<file path="config.mk">
export PLATFORM = asap7
export DESIGN_NAME = pipe_stage_elastic
export DESIGN_NICKNAME = d
export VERILOG_FILES = /design/src/rtl/pipe_pkg.sv /design/src/rtl/pipe_entry.sv /design/src/rtl/pipe_stage_elastic.sv
export SDC_FILE = /design/constraint.sdc
export NUM_CORES = 1
export LEC_CHECK = 0
export BUFFER_PORTS_ARGS = -buffer_cell BUFx2_ASAP7_75t_R
export CORE_MARGIN = 2.5
export CORE_UTILIZATION = 51
export CORNER = BC
export CTS_CLUSTER_DIAMETER = 15
export DETAILED_ROUTE_END_ITERATION = 16
export PLACE_DENSITY_LB_ADDON = 0.08
export SLEW_MARGIN = 20
export SYNTH_ARGS = -nofsm -noshare
export SYNTH_HDL_FRONTEND = slang
export SYNTH_SLANG_ARGS = --single-unit
export TNS_END_PERCENT = 50
</file>
<file path="constraint.sdc">
# times in ps, capacitances in fF
create_clock -name CLK -period 280 [get_ports CLK]
set_clock_uncertainty 10 [all_clocks]
set_input_delay 56 -clock CLK [delete_from_list [all_inputs] [get_ports CLK]]
set_output_delay 56 -clock CLK [all_outputs]
set_load 0.5 [all_outputs]
</file>
<file path="src/rtl/pipe_pkg.sv">
// Shared types for the elastic pipeline-stage register: FSM states and occupancy encoding.
package pipe_pkg;

    typedef enum logic [1:0] {
        ST_EMPTY = 2'd0,
        ST_ONE   = 2'd1,
        ST_TWO   = 2'd2
    } stage_st_t;

    typedef logic [1:0] occ_t;

    localparam occ_t OCC_MAX = 2'd2;

    function automatic occ_t state_occ(input stage_st_t st);
        case (st)
            ST_ONE:  return 2'd1;
            ST_TWO:  return OCC_MAX;
            default: return 2'd0;
        endcase
    endfunction

endpackage

</file>
<file path="src/rtl/pipe_entry.sv">
// One register slot of the elastic stage: payload, control bits, tag and valid.
module pipe_entry
    import pipe_pkg::*;
#(
    parameter int unsigned DATA_W = 32,
    parameter int unsigned CTRL_W = 2,
    parameter int unsigned TAG_W  = 5
) (
    input  logic              i_clk,
    input  logic              i_rst,
    input  logic              i_load,
    input  logic              i_clear,
    input  logic [DATA_W-1:0] i_data,
    input  logic [CTRL_W-1:0] i_ctrl,
    input  logic [TAG_W-1:0]  i_tag,
    output logic              o_valid,
    output logic [DATA_W-1:0] o_data,
    output logic [CTRL_W-1:0] o_ctrl,
    output logic [TAG_W-1:0]  o_tag
);

    logic              r_valid;
    logic [DATA_W-1:0] r_data;
    logic [CTRL_W-1:0] r_ctrl;
    logic [TAG_W-1:0]  r_tag;

    // Clear keeps data/tag so a bubble still shows the last payload, but zeroes ctrl.
    always_ff @(posedge i_clk or posedge i_rst) begin
        if (i_rst) begin
            r_valid <= 1'b0;
            r_data  <= '0;
            r_ctrl  <= '0;
            r_tag   <= '0;
        end else if (i_clear) begin
            r_valid <= 1'b0;
            r_ctrl  <= '0;
        end else if (i_load) begin
            r_valid <= 1'b1;
            r_data  <= i_data;
            r_ctrl  <= i_ctrl;
            r_tag   <= i_tag;
        end
    end

    assign o_valid = r_valid;
    assign o_data  = r_data;
    assign o_ctrl  = r_ctrl;
    assign o_tag   = r_tag;

endmodule

</file>
<file path="src/rtl/pipe_stage_elastic.sv">
// Elastic pipeline-stage register with valid/ready handshake, optional 2-entry skid,
// synchronous flush and occupancy reporting.
module pipe_stage_elastic
    import pipe_pkg::*;
#(
    parameter int unsigned DATA_W = 32,
    parameter int unsigned CTRL_W = 2,
    parameter int unsigned TAG_W  = 5,
    parameter int unsigned SKID   = 1
) (
    input  logic              CLK,
    input  logic              RST,
    input  logic              flush,
    input  logic              in_valid,
    output logic              in_ready,
    input  logic [DATA_W-1:0] in_data,
    input  logic [CTRL_W-1:0] in_ctrl,
    input  logic [TAG_W-1:0]  in_tag,
    output logic              out_valid,
    input  logic              out_ready,
    output logic [DATA_W-1:0] out_data,
    output logic [CTRL_W-1:0] out_ctrl,
    output logic [TAG_W-1:0]  out_tag,
    output logic [1:0]        occupancy
);

    stage_st_t         r_state;
    stage_st_t         w_state_d;
    logic              r_in_ready;
    logic              w_accept;
    logic              w_take;
    logic              w_main_load;
    logic              w_main_clear;
    logic              w_skid_load;
    logic              w_skid_clear;
    logic              w_skid_valid;
    logic [DATA_W-1:0] w_skid_data;
    logic [CTRL_W-1:0] w_skid_ctrl;
    logic [TAG_W-1:0]  w_skid_tag;
    logic [DATA_W-1:0] w_main_data_in;
    logic [CTRL_W-1:0] w_main_ctrl_in;
    logic [TAG_W-1:0]  w_main_tag_in;

    assign w_accept = in_valid && in_ready;
    assign w_take   = out_valid && out_ready;

    always_comb begin
        w_state_d    = r_state;
        w_main_load  = 1'b0;
        w_main_clear = 1'b0;
        w_skid_load  = 1'b0;
        w_skid_clear = 1'b0;
        if (flush) begin
            w_state_d    = ST_EMPTY;
            w_main_clear = 1'b1;
            w_skid_clear = 1'b1;
        end else begin
            unique case (r_state)
                ST_EMPTY: begin
                    if (w_accept) begin
                        w_main_load = 1'b1;
                        w_state_d   = ST_ONE;
                    end
                end
                ST_ONE: begin
                    if (w_accept && w_take) begin
                        w_main_load = 1'b1;
                    end else if (w_accept) begin
                        // Only reachable with a skid entry: without one, accept implies take.
                        w_skid_load = 1'b1;
                        w_state_d   = ST_TWO;
                    end else if (w_take) begin
                        w_main_clear = 1'b1;
                        w_state_d    = ST_EMPTY;
                    end
                end
                ST_TWO: begin
                    if (w_take) begin
                        w_main_load  = 1'b1;
                        w_skid_clear = 1'b1;
                        w_state_d    = ST_ONE;
                    end
                end
                default: w_state_d = ST_EMPTY;
            endcase
        end
    end

    always_ff @(posedge CLK or posedge RST) begin
        if (RST) begin
            r_state    <= ST_EMPTY;
            r_in_ready <= 1'b1;
        end else begin
            r_state    <= w_state_d;
            r_in_ready <= (w_state_d != ST_TWO);
        end
    end

    // A valid skid entry always refills main before any new beat.
    assign w_main_data_in = w_skid_valid ? w_skid_data : in_data;
    assign w_main_ctrl_in = w_skid_valid ? w_skid_ctrl : in_ctrl;
    assign w_main_tag_in  = w_skid_valid ? w_skid_tag  : in_tag;

    pipe_entry #(
        .DATA_W (DATA_W),
        .CTRL_W (CTRL_W),
        .TAG_W  (TAG_W)
    ) u_main (
        .i_clk   (CLK),
        .i_rst   (RST),
        .i_load  (w_main_load),
        .i_clear (w_main_clear),
        .i_data  (w_main_data_in),
        .i_ctrl  (w_main_ctrl_in),
        .i_tag   (w_main_tag_in),
        .o_valid (out_valid),
        .o_data  (out_data),
        .o_ctrl  (out_ctrl),
        .o_tag   (out_tag)
    );

    if (SKID != 0) begin : g_skid
        pipe_entry #(
            .DATA_W (DATA_W),
            .CTRL_W (CTRL_W),
            .TAG_W  (TAG_W)
        ) u_skid (
            .i_clk   (CLK),
            .i_rst   (RST),
            .i_load  (w_skid_load),
            .i_clear (w_skid_clear),
            .i_data  (in_data),
            .i_ctrl  (in_ctrl),
            .i_tag   (in_tag),
            .o_valid (w_skid_valid),
            .o_data  (w_skid_data),
            .o_ctrl  (w_skid_ctrl),
            .o_tag   (w_skid_tag)
        );
        assign in_ready = r_in_ready;
    end else begin : g_no_skid
        assign w_skid_valid = 1'b0;
        assign w_skid_data  = '0;
        assign w_skid_ctrl  = '0;
        assign w_skid_tag   = '0;
        assign in_ready     = !out_valid || out_ready;
    end

    assign occupancy = state_occ(r_state);

endmodule

</file>
==> results of run 1 <==
==> Yosys cell counts <==
cell         count
AO21x1           4
DFFASRHQNx1     83
INVx2            2
BUFx12f          1
OR3x1            2
INVx3            1
NAND2x1         78
TIEHIx1          1
OAI21x1          1
AND4x1           2
AO21x2           1
AOI21x1          4
BUFx3            5
OA21x2          38
AND5x1           1
BUFx2           11
AND3x1           2
INVx1           47
AND2x2           6
AO32x1           4
OR2x2           37
BUFx4f           1
BUFx6f           6
OA211x2         38
NOR2x1          37
==> cells by family (layout without fill, tap and decap cells) <==
| family | count (synthesis) | after routing |
|---|---|---|
| AO/OA/AOI/OAI | 90 | 90 |
| other | 1 | 83 |
| buffers and inverters | 74 | 160 |
| AND/OR/NAND/NOR | 165 | 165 |
| flip-flops | 83 | 83 |
==> area by class of cell <==
cell class              instances  share of cell area, %
multi-input cells             255                   33.3
repair buffers                 96                   10.2
well taps                      78                   3.11
clock buffers                  13                   2.23
inverters                      50                   3.11
tie cells                      83                   4.96
clock inverters                 1                 0.0997
flip-flops and latches         83                   43.0
==> flip-flops by register name, summed over array words and instances (netlist names) <==
register,flops
g_skid.u_skid.o_valid,1
u_main.o_data,32
u_main.o_valid,1
u_main.o_tag,5
g_skid.u_skid.o_data,32
g_skid.u_skid.o_ctrl,2
u_main.o_ctrl,2
r_state,2
g_skid.u_skid.o_tag,5
in_ready,1
==> final timing paths <==
kind / start / endpoint / slack, ps / depth (start not counted)
hold reg to reg: g_skid.u_skid.o_valid$_DFFE_PP0P_ / g_skid.u_skid.o_valid$_DFFE_PP0P_ / 36 / 1
min in group asynchronous: RST / g_skid.u_skid.o_data[16]$_DFFE_PP0P_ / 18 / 2
setup reg to reg: r_state[1]$_DFF_PP0_ / u_main.o_data[15]$_DFFE_PP0P_ / 54 / 6
max in group asynchronous: RST / u_main.o_data[19]$_DFFE_PP0P_ / 170 / 3
setup / recovery: r_state[1]$_DFF_PP0_ / u_main.o_data[15]$_DFFE_PP0P_ / 54 / 6
hold / removal: flush / u_main.o_ctrl[0]$_DFFE_PP0P_ / 11 / 2
==> routing by layer <==
metal	part of all wire [%]	vias to the layer above	GRT usage (%)
M1	-	1559	-
M2	36	2190	12.2
M3	46	197	10.5
M4	11	61	2.97
M5	7.2	0	3.23
M6	0	0	0
M7	0	-	0
==> through the flow <==
| stage | power [W] | setup slack (ps) | util, % |
|---|---|---|---|
| 4_1_cts | 0.00154 | 60.9 | 64.0 |
| 2_1_floorplan | 0.00112 | 88.7 | - |
| 6_report | 0.00152 | 54.3 | 64.0 |
| 3_5_place_dp | 0.00125 | 44.2 | 62.5 |
| 3_3_place_gp | 0.00124 | 45.4 | 62.5 |
| 5_1_grt | 0.00158 | 51.5 | 64.0 |
==> power by group <==
| part | switching, W | internal [W] | leakage, nW | total [W] |
|---|---|---|---|---|
| clock | 0.000144 | 0.000147 | 1.39 | 0.000291 |
| combinational | 0.000191 | 0.000296 | 25.8 | 0.000487 |
| sequential | 0.000123 | 0.000621 | 9.84 | 0.000744 |
==> critical path, stage by stage, from the launching register on <==
cell and delay [ps]:
DFFASRHQNx1 56, INVx1 15, AND5x1 28, AO21x2 25
BUFx6f 27, OA211x2 25, OR2x2 13
==> results.tsv, run 1 <==
metric	value	unit
synth_cells	413	
cp_max_fo	30	
timing.final.crit_share	80.6	%
hold_class	in2reg	
cts_max_level	3	
wl_m3	545	um
wl_m2	431	um
clk_path_buf_depth	2	
vdd_drop_max	0.00927	V
drv_slew	0	
vias_per_cell	6.08	
ys_ff_latch	83	
fin_area	73.1	um2
route.detailed.drc	0	
wl_m4	130	um
yosys-top-cells-area	DFFASRHQNx1, NAND2x1, OA211x2, OA21x2, NOR2x1	
finalSetupViolCount	0	
cts_buffers	9	
portBuffers	86	
clockRootBuffer	BUFx4	
syn_area_per_cell	0.147	um2
synth_seq_area_share	52.0	%
hpwlAfterDp	880	um
syn_area	60.6	um2
hold_viol	0	
clk_pin_slew_worst_paths	18	ps
coreArea	114	um2
overflow	0	
track_usage	5.83	%
rows	39	
mostFrequentLayoutCell	BUFx2	
final_cells	659	
drive_gt1_share	40.6	%
synth_top_cell_area_share	52.0	%
synth-warning-count	1	
gp_congestion	0.526	
multi_input_area	24.4	um2
ctsHoldBuffers	0	
worstPathRequired	303	ps
first_iter_violations	70	
worst_slew_pin_slew	113	ps
most-common-layout-cells	BUFx2, DFFASRHQNx1, TIEHIx1	
yosys.area_share.simple	23.9	%
synth_top_cell_by_area	DFFASRHQNx1	
cp.arrival	249	ps
nFillCells	650	
design.die.area	253	um2
routedWlPerCell	1.81	um
cap_violations	0	
placedCellCount	645	
max_freq	4430	MHz
antenna_left	0	
diodes	0	
critPathKind	reg2reg	
finalWirelength	1.19	mm
synth_comb_area_leader	simple AND/OR/NAND/NOR gates	
start_util	53.0	%
drt_pass1_iterations	4	
fp.dieW	15.9	um
p_leak	37.0	nW
grt_pass1_vias	3852	
finalNetCount	622	
dr_total_vias	4007	
grt_max_degree	49	
synth-compound-area-share	16.2	%
synthAdderAreaFrac	0	%
tns	0	ps
ff_latch_area	31.5	um2
cts_setup_buffers	0	
fin_hold_ws	11.0	ps
pwr_density_cell	20800	nW/um2
cts_tree	built	
clk_latency	47	ps
cts_resized	0	
synthToLayoutAreaGrowth	20.8	%
dpl_cell_area	71.4	um2
pin_count	87	
start_kind	register	
rsz0062_at_grt	no	
run_status	complete, no violations	
grt_pass1_wl	1.90	mm
cp-end-kind	register	
die_h	15.9	um
synth.distinct_cells	25	
period_needed	226	ps
synth_xor_area_share	0	%
cts_num_sinks	83	
slew_headroom	64.7	%
(Power assumes the default switching activity.)
==> inputs of run 2 (changes only) <==
Settings changed: CORE_UTILIZATION 51 to 53.
Clock period 280 ps to 210 ps, I/O delays scaled along.
==> run 2 against run 1 <==
Sequential power is 33% higher; die area is 2.6% lower; count of clock-buffer cells in the layout stayed put; fmax is 14% higher; global-route usage is 0.29 points higher; worst setup slack worse by 42 ps; combinational power is 40% higher; via count is 6.9% higher; non-clock buffer count is 52 higher; power is 36% higher; largest power group unchanged.
==> results.tsv, run 2 (synthesis results as in run 1) <==
metric	value	unit	change
hpwlAfterDp	923	um	+4.9%
worst_slew_pin_slew	84.6	ps	-28.3 ps
worst_slack	12.6	ps	-41.7 ps
critPathKind	reg2reg		
clk_latency	47	ps	about the same
track_usage	6.12	%	+0.29 points
gp_congestion	0.520		-1.1%
cap_violations	0		unchanged
combPwrFrac	33.0	%	+1.0 points
first_iter_violations	101		+44%
fp.dieW	15.7	um	-1.3%
finalNetCount	674		+8.4%
grt_pass1_wl	1.98	mm	+4.3%
clockRootBuffer	BUFx4		
routedWlPerCell	1.76	um	-3.0%
hold_viol	0		unchanged
pin_count	87		unchanged
start_util	55.5	%	+2.5 points
rsz0062_at_grt	no		
r2r-start	u_main.o_valid$_DFFE_PP0P_		
cts_buffers	9		unchanged
pwr_density_cell	26700	nW/um2	+28%
seqPwrFrac	48.1	%	-0.8 points
internal-power	0.00144	W	+35%
drv_slew	0		unchanged
crit_start	u_main.o_valid$_DFFE_PP0P_		
ff2ff_path_depth	6		unchanged
p_leak	40.2	nW	+8.5%
whs_path_depth	3		+1
vdd_drop_max	0.0103	V	+11%
clockPowerShare	19.0	%	about the same
overflow	0		unchanged
rows	38		-2.6%
period_needed	197	ps	-28.3 ps
synthToLayoutAreaGrowth	27.5	%	
slew_headroom	73.6	%	+8.8 points
drive_gt1_share	45.5	%	+4.9 points
p_sw	0.000623	W	+36%
portBuffers	86		unchanged
reg2reg_slack	13	ps	-42 ps
coreArea	109	um2	-4.5%
clk_pin_slew_worst_paths	18	ps	about the same
route.detailed.drc	0		unchanged
timing.final.crit_share	94.0	%	+13 points
drt_pass1_iterations	4		unchanged
mostFrequentLayoutCell	BUFx2		
diodes	0		unchanged
cts_resized	0		unchanged
total_power	0.00206	W	+36%
finalWirelength	1.25	mm	+4.4%
cts_setup_buffers	0		unchanged
switching_share	30.2	%	+0.067 points
max_freq	5070	MHz	+14%
cp-endpoint	u_main.o_data[13]$_DFFE_PP0P_		
tns	0	ps	unchanged
finalSetupViolCount	0		unchanged
cts_max_level	3		unchanged
antenna_left	0		unchanged
die_h	15.7	um	-1.3%
cts_num_sinks	83		unchanged
dr_total_vias	4285		+6.9%
cts_tree	built		
dp_slack	11.0	ps	-33.2 ps
design.die.area	246	um2	-2.6%
cp_max_fo	33		+10%
most-common-layout-cells	BUFx2, DFFASRHQNx1, TIEHIx1		
cp-end-kind	register		
grt_pass1_vias	4023		+4.4%
fin_hold_ws	4.98	ps	-5.97 ps
grt_max_degree	39		-20%
reg2reg_to	u_main.o_data[13]$_DFFE_PP0P_		
vias_per_cell	6.04		-0.60%
run_status	complete, no violations		
start_kind	register		
worstPathRequired	233	ps	-70 ps
clk_path_buf_depth	2		unchanged
cp.arrival	221	ps	-28 ps
hold_class	in2reg		
run 2: cell types whose count changed in the layout (fill, tap and decap cells not counted):
| cell | before | now |
|---|---|---|
| BUFx6f | 5 | 8 |
| BUFx2 | 87 | 127 |
| BUFx3 | 5 | 14 |
run 2: layout make-up:
class                           instances  area, um2
Tie cell                               83       3.63
Timing Repair Buffer                  148       11.6
Multi-Input combinational cell        255       24.4
Tap cell                               76       2.22
Fill cell                             599       31.9
Inverter                               50       2.27
Clock buffer                           13       1.63
Clock inverter                          1     0.0729
Sequential cell                        83       31.5
run 2: timing repair:
action / 4_1_cts / 5_1_grt
hold endpoints to repair: 42 / 0
endpoints found under the setup margin: 0 / 0
hold buffers: 40 / 0
run 2: worst min path at each step:
stage	from	endpoint	slack (ps)
after floorplan	flush	u_main.o_ctrl[0]$_DFFE_PP0P_	26
after global placement	g_skid.u_skid.o_valid$_DFFE_PP0P_	g_skid.u_skid.o_valid$_DFFE_PP0P_	36
after detailed placement	g_skid.u_skid.o_valid$_DFFE_PP0P_	g_skid.u_skid.o_valid$_DFFE_PP0P_	37
after CTS	flush	r_state[0]$_DFF_PP0_	2
after global routing	flush	r_state[0]$_DFF_PP0_	2
final	flush	r_state[0]$_DFF_PP0_	5
run 2: per-stage QoR:
step	std cells	cell area (um2)	utilization (%)
final	709	77.2	70.8
after global routing	709	77.2	70.8
after CTS	709	77.2	70.8
after detailed placement	655	72.6	66.5
after global placement	655	72.6	66.5
after floorplan	495	64.2	-
run 2: power groups by stage:
| stage | clock (W) | combinational (W) | sequential (W) |
|---|---|---|---|
| floorplan | 0 | 0.000507 | 0.000992 |
| global placement | 0 | 0.000662 | 0.00100 |
| detailed placement | 0 | 0.000669 | 0.00101 |
| CTS | 0.000395 | 0.000689 | 0.000993 |
| global route | 0.000412 | 0.000720 | 0.00100 |
| finish | 0.000391 | 0.000681 | 0.000992 |
run 2: critical path, cell delays in order (launching register included):
cell and delay, ps:
DFFASRHQNx1 44, INVx2 14, AND5x1 30, AO21x2 16, BUFx6f 22, OA211x2 25
OR2x2 13
run 2: routing by layer:
| layer | up-vias | wire length, um | track usage (%) |
|---|---|---|---|
| M7 | - | 0 | 0 |
| M6 | 0 | 0 | 0 |
| M5 | 0 | 74 | 2.91 |
| M4 | 61 | 128 | 2.67 |
| M3 | 222 | 595 | 11.7 |
| M2 | 2339 | 447 | 12.7 |
| M1 | 1663 | - | - |
==> inputs of run 3 (changes only) <==
Settings changed: CELL_PAD_IN_SITES_DETAIL_PLACEMENT set to 0, CELL_PAD_IN_SITES_GLOBAL_PLACEMENT set to 1, CORE_UTILIZATION 53 to 45, HOLD_SLACK_MARGIN set to 2.0.
==> run 3 against run 2 <==
Largest cell class unchanged; fmax decreased by 0.18%; core utilization down 11 points; via count down 1.9%; power shrank 0.45%; final cell count rose by 1.8%; design area grew 0.98%; routed wire length decreased by 0.64%; sequential share of layout area down 0.40 points.
==> results.tsv, run 3 (synthesis results as in run 1) <==
metric	value	unit	change
crit_buf_inv	3		+1
pwr_density_cell	26300	nW/um2	-1.4%
rows	42		+11%
p_leak	41.0	nW	+1.9%
drive_gt1_share	45.9	%	+0.43 points
cp_max_fo	23		-30%
clk_path_buf_depth	2		unchanged
path_cells	INVx2, AO21x1, AO21x2, BUFx6f, BUFx3, NOR2x1, OR2x2		
final_cells	722		+1.8%
hpwlAfterDp	913	um	-1.1%
grt_max_degree	41		+5.1%
mostFrequentLayoutCell	BUFx2		
gp_congestion	0.522		+0.48%
first_iter_violations	72		-29%
coreArea	131	um2	+20%
wl_m2	481	um	+7.6%
overflow	0		unchanged
grt_pass1_vias	4027		+0.099%
clockRootBuffer	BUFx4		
clk_latency	47	ps	about the same
grt_pass1_wl	2.01	mm	+1.3%
routedWlPerCell	1.71	um	-2.4%
design.die.area	276	um2	+12%
run_status	complete, no violations		
fp.dieW	16.6	um	+5.8%
finalNetCount	677		+0.45%
period_needed	198	ps	+0.356 ps
cpMaxStageDelayCell	DFFASRHQNx1		
cts_max_level	3		unchanged
die_h	16.6	um	+5.8%
start_kind	register		
tns	0	ps	unchanged
finalWirelength	1.24	mm	-0.64%
cts_buffers	9		unchanged
cts_tree	built		
cp.arrival	222	ps	about the same
portBuffers	86		unchanged
worst_slew_pin_slew	113	ps	+28.5 ps
start_util	46.2	%	-9.3 points
placedCellCount	666		+1.7%
worstPathRequired	234	ps	about the same
finalSetupViolCount	0		unchanged
slew_headroom	64.7	%	-8.9 points
hold_viol	0		unchanged
cts_setup_buffers	0		unchanged
cts_num_sinks	83		unchanged
drv_slew	0		unchanged
vdd_drop_max	0.00642	V	-38%
max_stage_delay	43	ps	about the same
ctsHoldBuffers	39		-2.5%
synthToLayoutAreaGrowth	28.8	%	
cts_resized	0		unchanged
fin_area	78.0	um2	+0.98%
dp_slack	12.4	ps	+1.37 ps
diodes	0		unchanged
drt_pass1_iterations	3		-1
cap_violations	0		unchanged
rsz0062_at_grt	no		
clk_pin_slew_worst_paths	17	ps	about the same
pin_count	87		unchanged
antenna_left	0		unchanged
vias_per_cell	5.82		-3.7%
maxUsedRoutingLayer	M5		
hold_class	in2reg		
cp-end-kind	register		
route.detailed.drc	0		unchanged
dpl_cell_area	73.3	um2	+1.0%
max_freq	5060	MHz	-0.18%
most-common-layout-cells	BUFx2, DFFASRHQNx1, TIEHIx1		
crit_family	buffers and inverters		
critPathKind	reg2reg		
wl_m3	563	um	-5.4%
worst_slack	12.3	ps	-0.356 ps
dr_total_vias	4203		-1.9%
wl_m4	116	um	-9.4%
timing.final.crit_share	94.2	%	+0.17 points
track_usage	5.49	%	-0.63 points
run 3: area by class of cell:
| cell class | instances | area [um2] |
|---|---|---|
| Inverter | 50 | 2.27 |
| Clock buffer | 15 | 1.66 |
| Clock inverter | 1 | 0.0729 |
| Sequential cell | 83 | 31.5 |
| Tap cell | 84 | 2.45 |
| Timing Repair Buffer | 151 | 12.1 |
| Fill cell | 764 | 53.1 |
| Multi-Input combinational cell | 255 | 24.4 |
| Tie cell | 83 | 3.63 |
run 3: path summary, 6_finish.rpt:
kind / startpoint / end / slack (ps) / cells after the start
min: flush / r_state[0]$_DFF_PP0_ / 5 / 3
max in group asynchronous: RST / g_skid.u_skid.o_data[4]$_DFFE_PP0P_ / 112 / 4
max: u_main.o_valid$_DFFE_PP0P_ / u_main.o_data[23]$_DFFE_PP0P_ / 12 / 7
max reg2reg: u_main.o_valid$_DFFE_PP0P_ / u_main.o_data[23]$_DFFE_PP0P_ / 12 / 7
min in group asynchronous: RST / u_main.o_data[19]$_DFFE_PP0P_ / 12 / 3
min reg2reg: g_skid.u_skid.o_valid$_DFFE_PP0P_ / g_skid.u_skid.o_valid$_DFFE_PP0P_ / 36 / 1
run 3: layer usage:
metal / vias up / GRT usage [%]
M1: 1671 / -
M2: 2271 / 11.5
M3: 198 / 10.2
M4: 63 / 2.66
M5: 0 / 2.66
M6: 0 / 0
M7: - / 0
run 3: tightest hold or removal path: cells and delay by family:
kind / cells / cell delay, ps
AOI/OAI and AO/OA: 1 / 15
buffers and inverters: 2 / 18
run 3: power by group:
| part | leakage (nW) | switching, W | total (W) | internal [W] |
|---|---|---|---|---|
| Sequential | 9.84 | 0.000163 | 0.000991 | 0.000828 |
| Clock | 1.32 | 0.000195 | 0.000382 | 0.000187 |
| Combinational | 29.8 | 0.000261 | 0.000681 | 0.000420 |
run 3: through the flow:
| stage | hold slack [ps] | util [%] | power [W] |
|---|---|---|---|
| after detailed placement | 35.3 | 56.0 | 0.00168 |
| after floorplan | 26.0 | - | 0.00150 |
| after CTS | 3.41 | 59.5 | 0.00207 |
| final | 5.04 | 59.5 | 0.00205 |
| after global placement | 35.0 | 56.0 | 0.00167 |
| after global routing | 2.69 | 59.5 | 0.00214 |
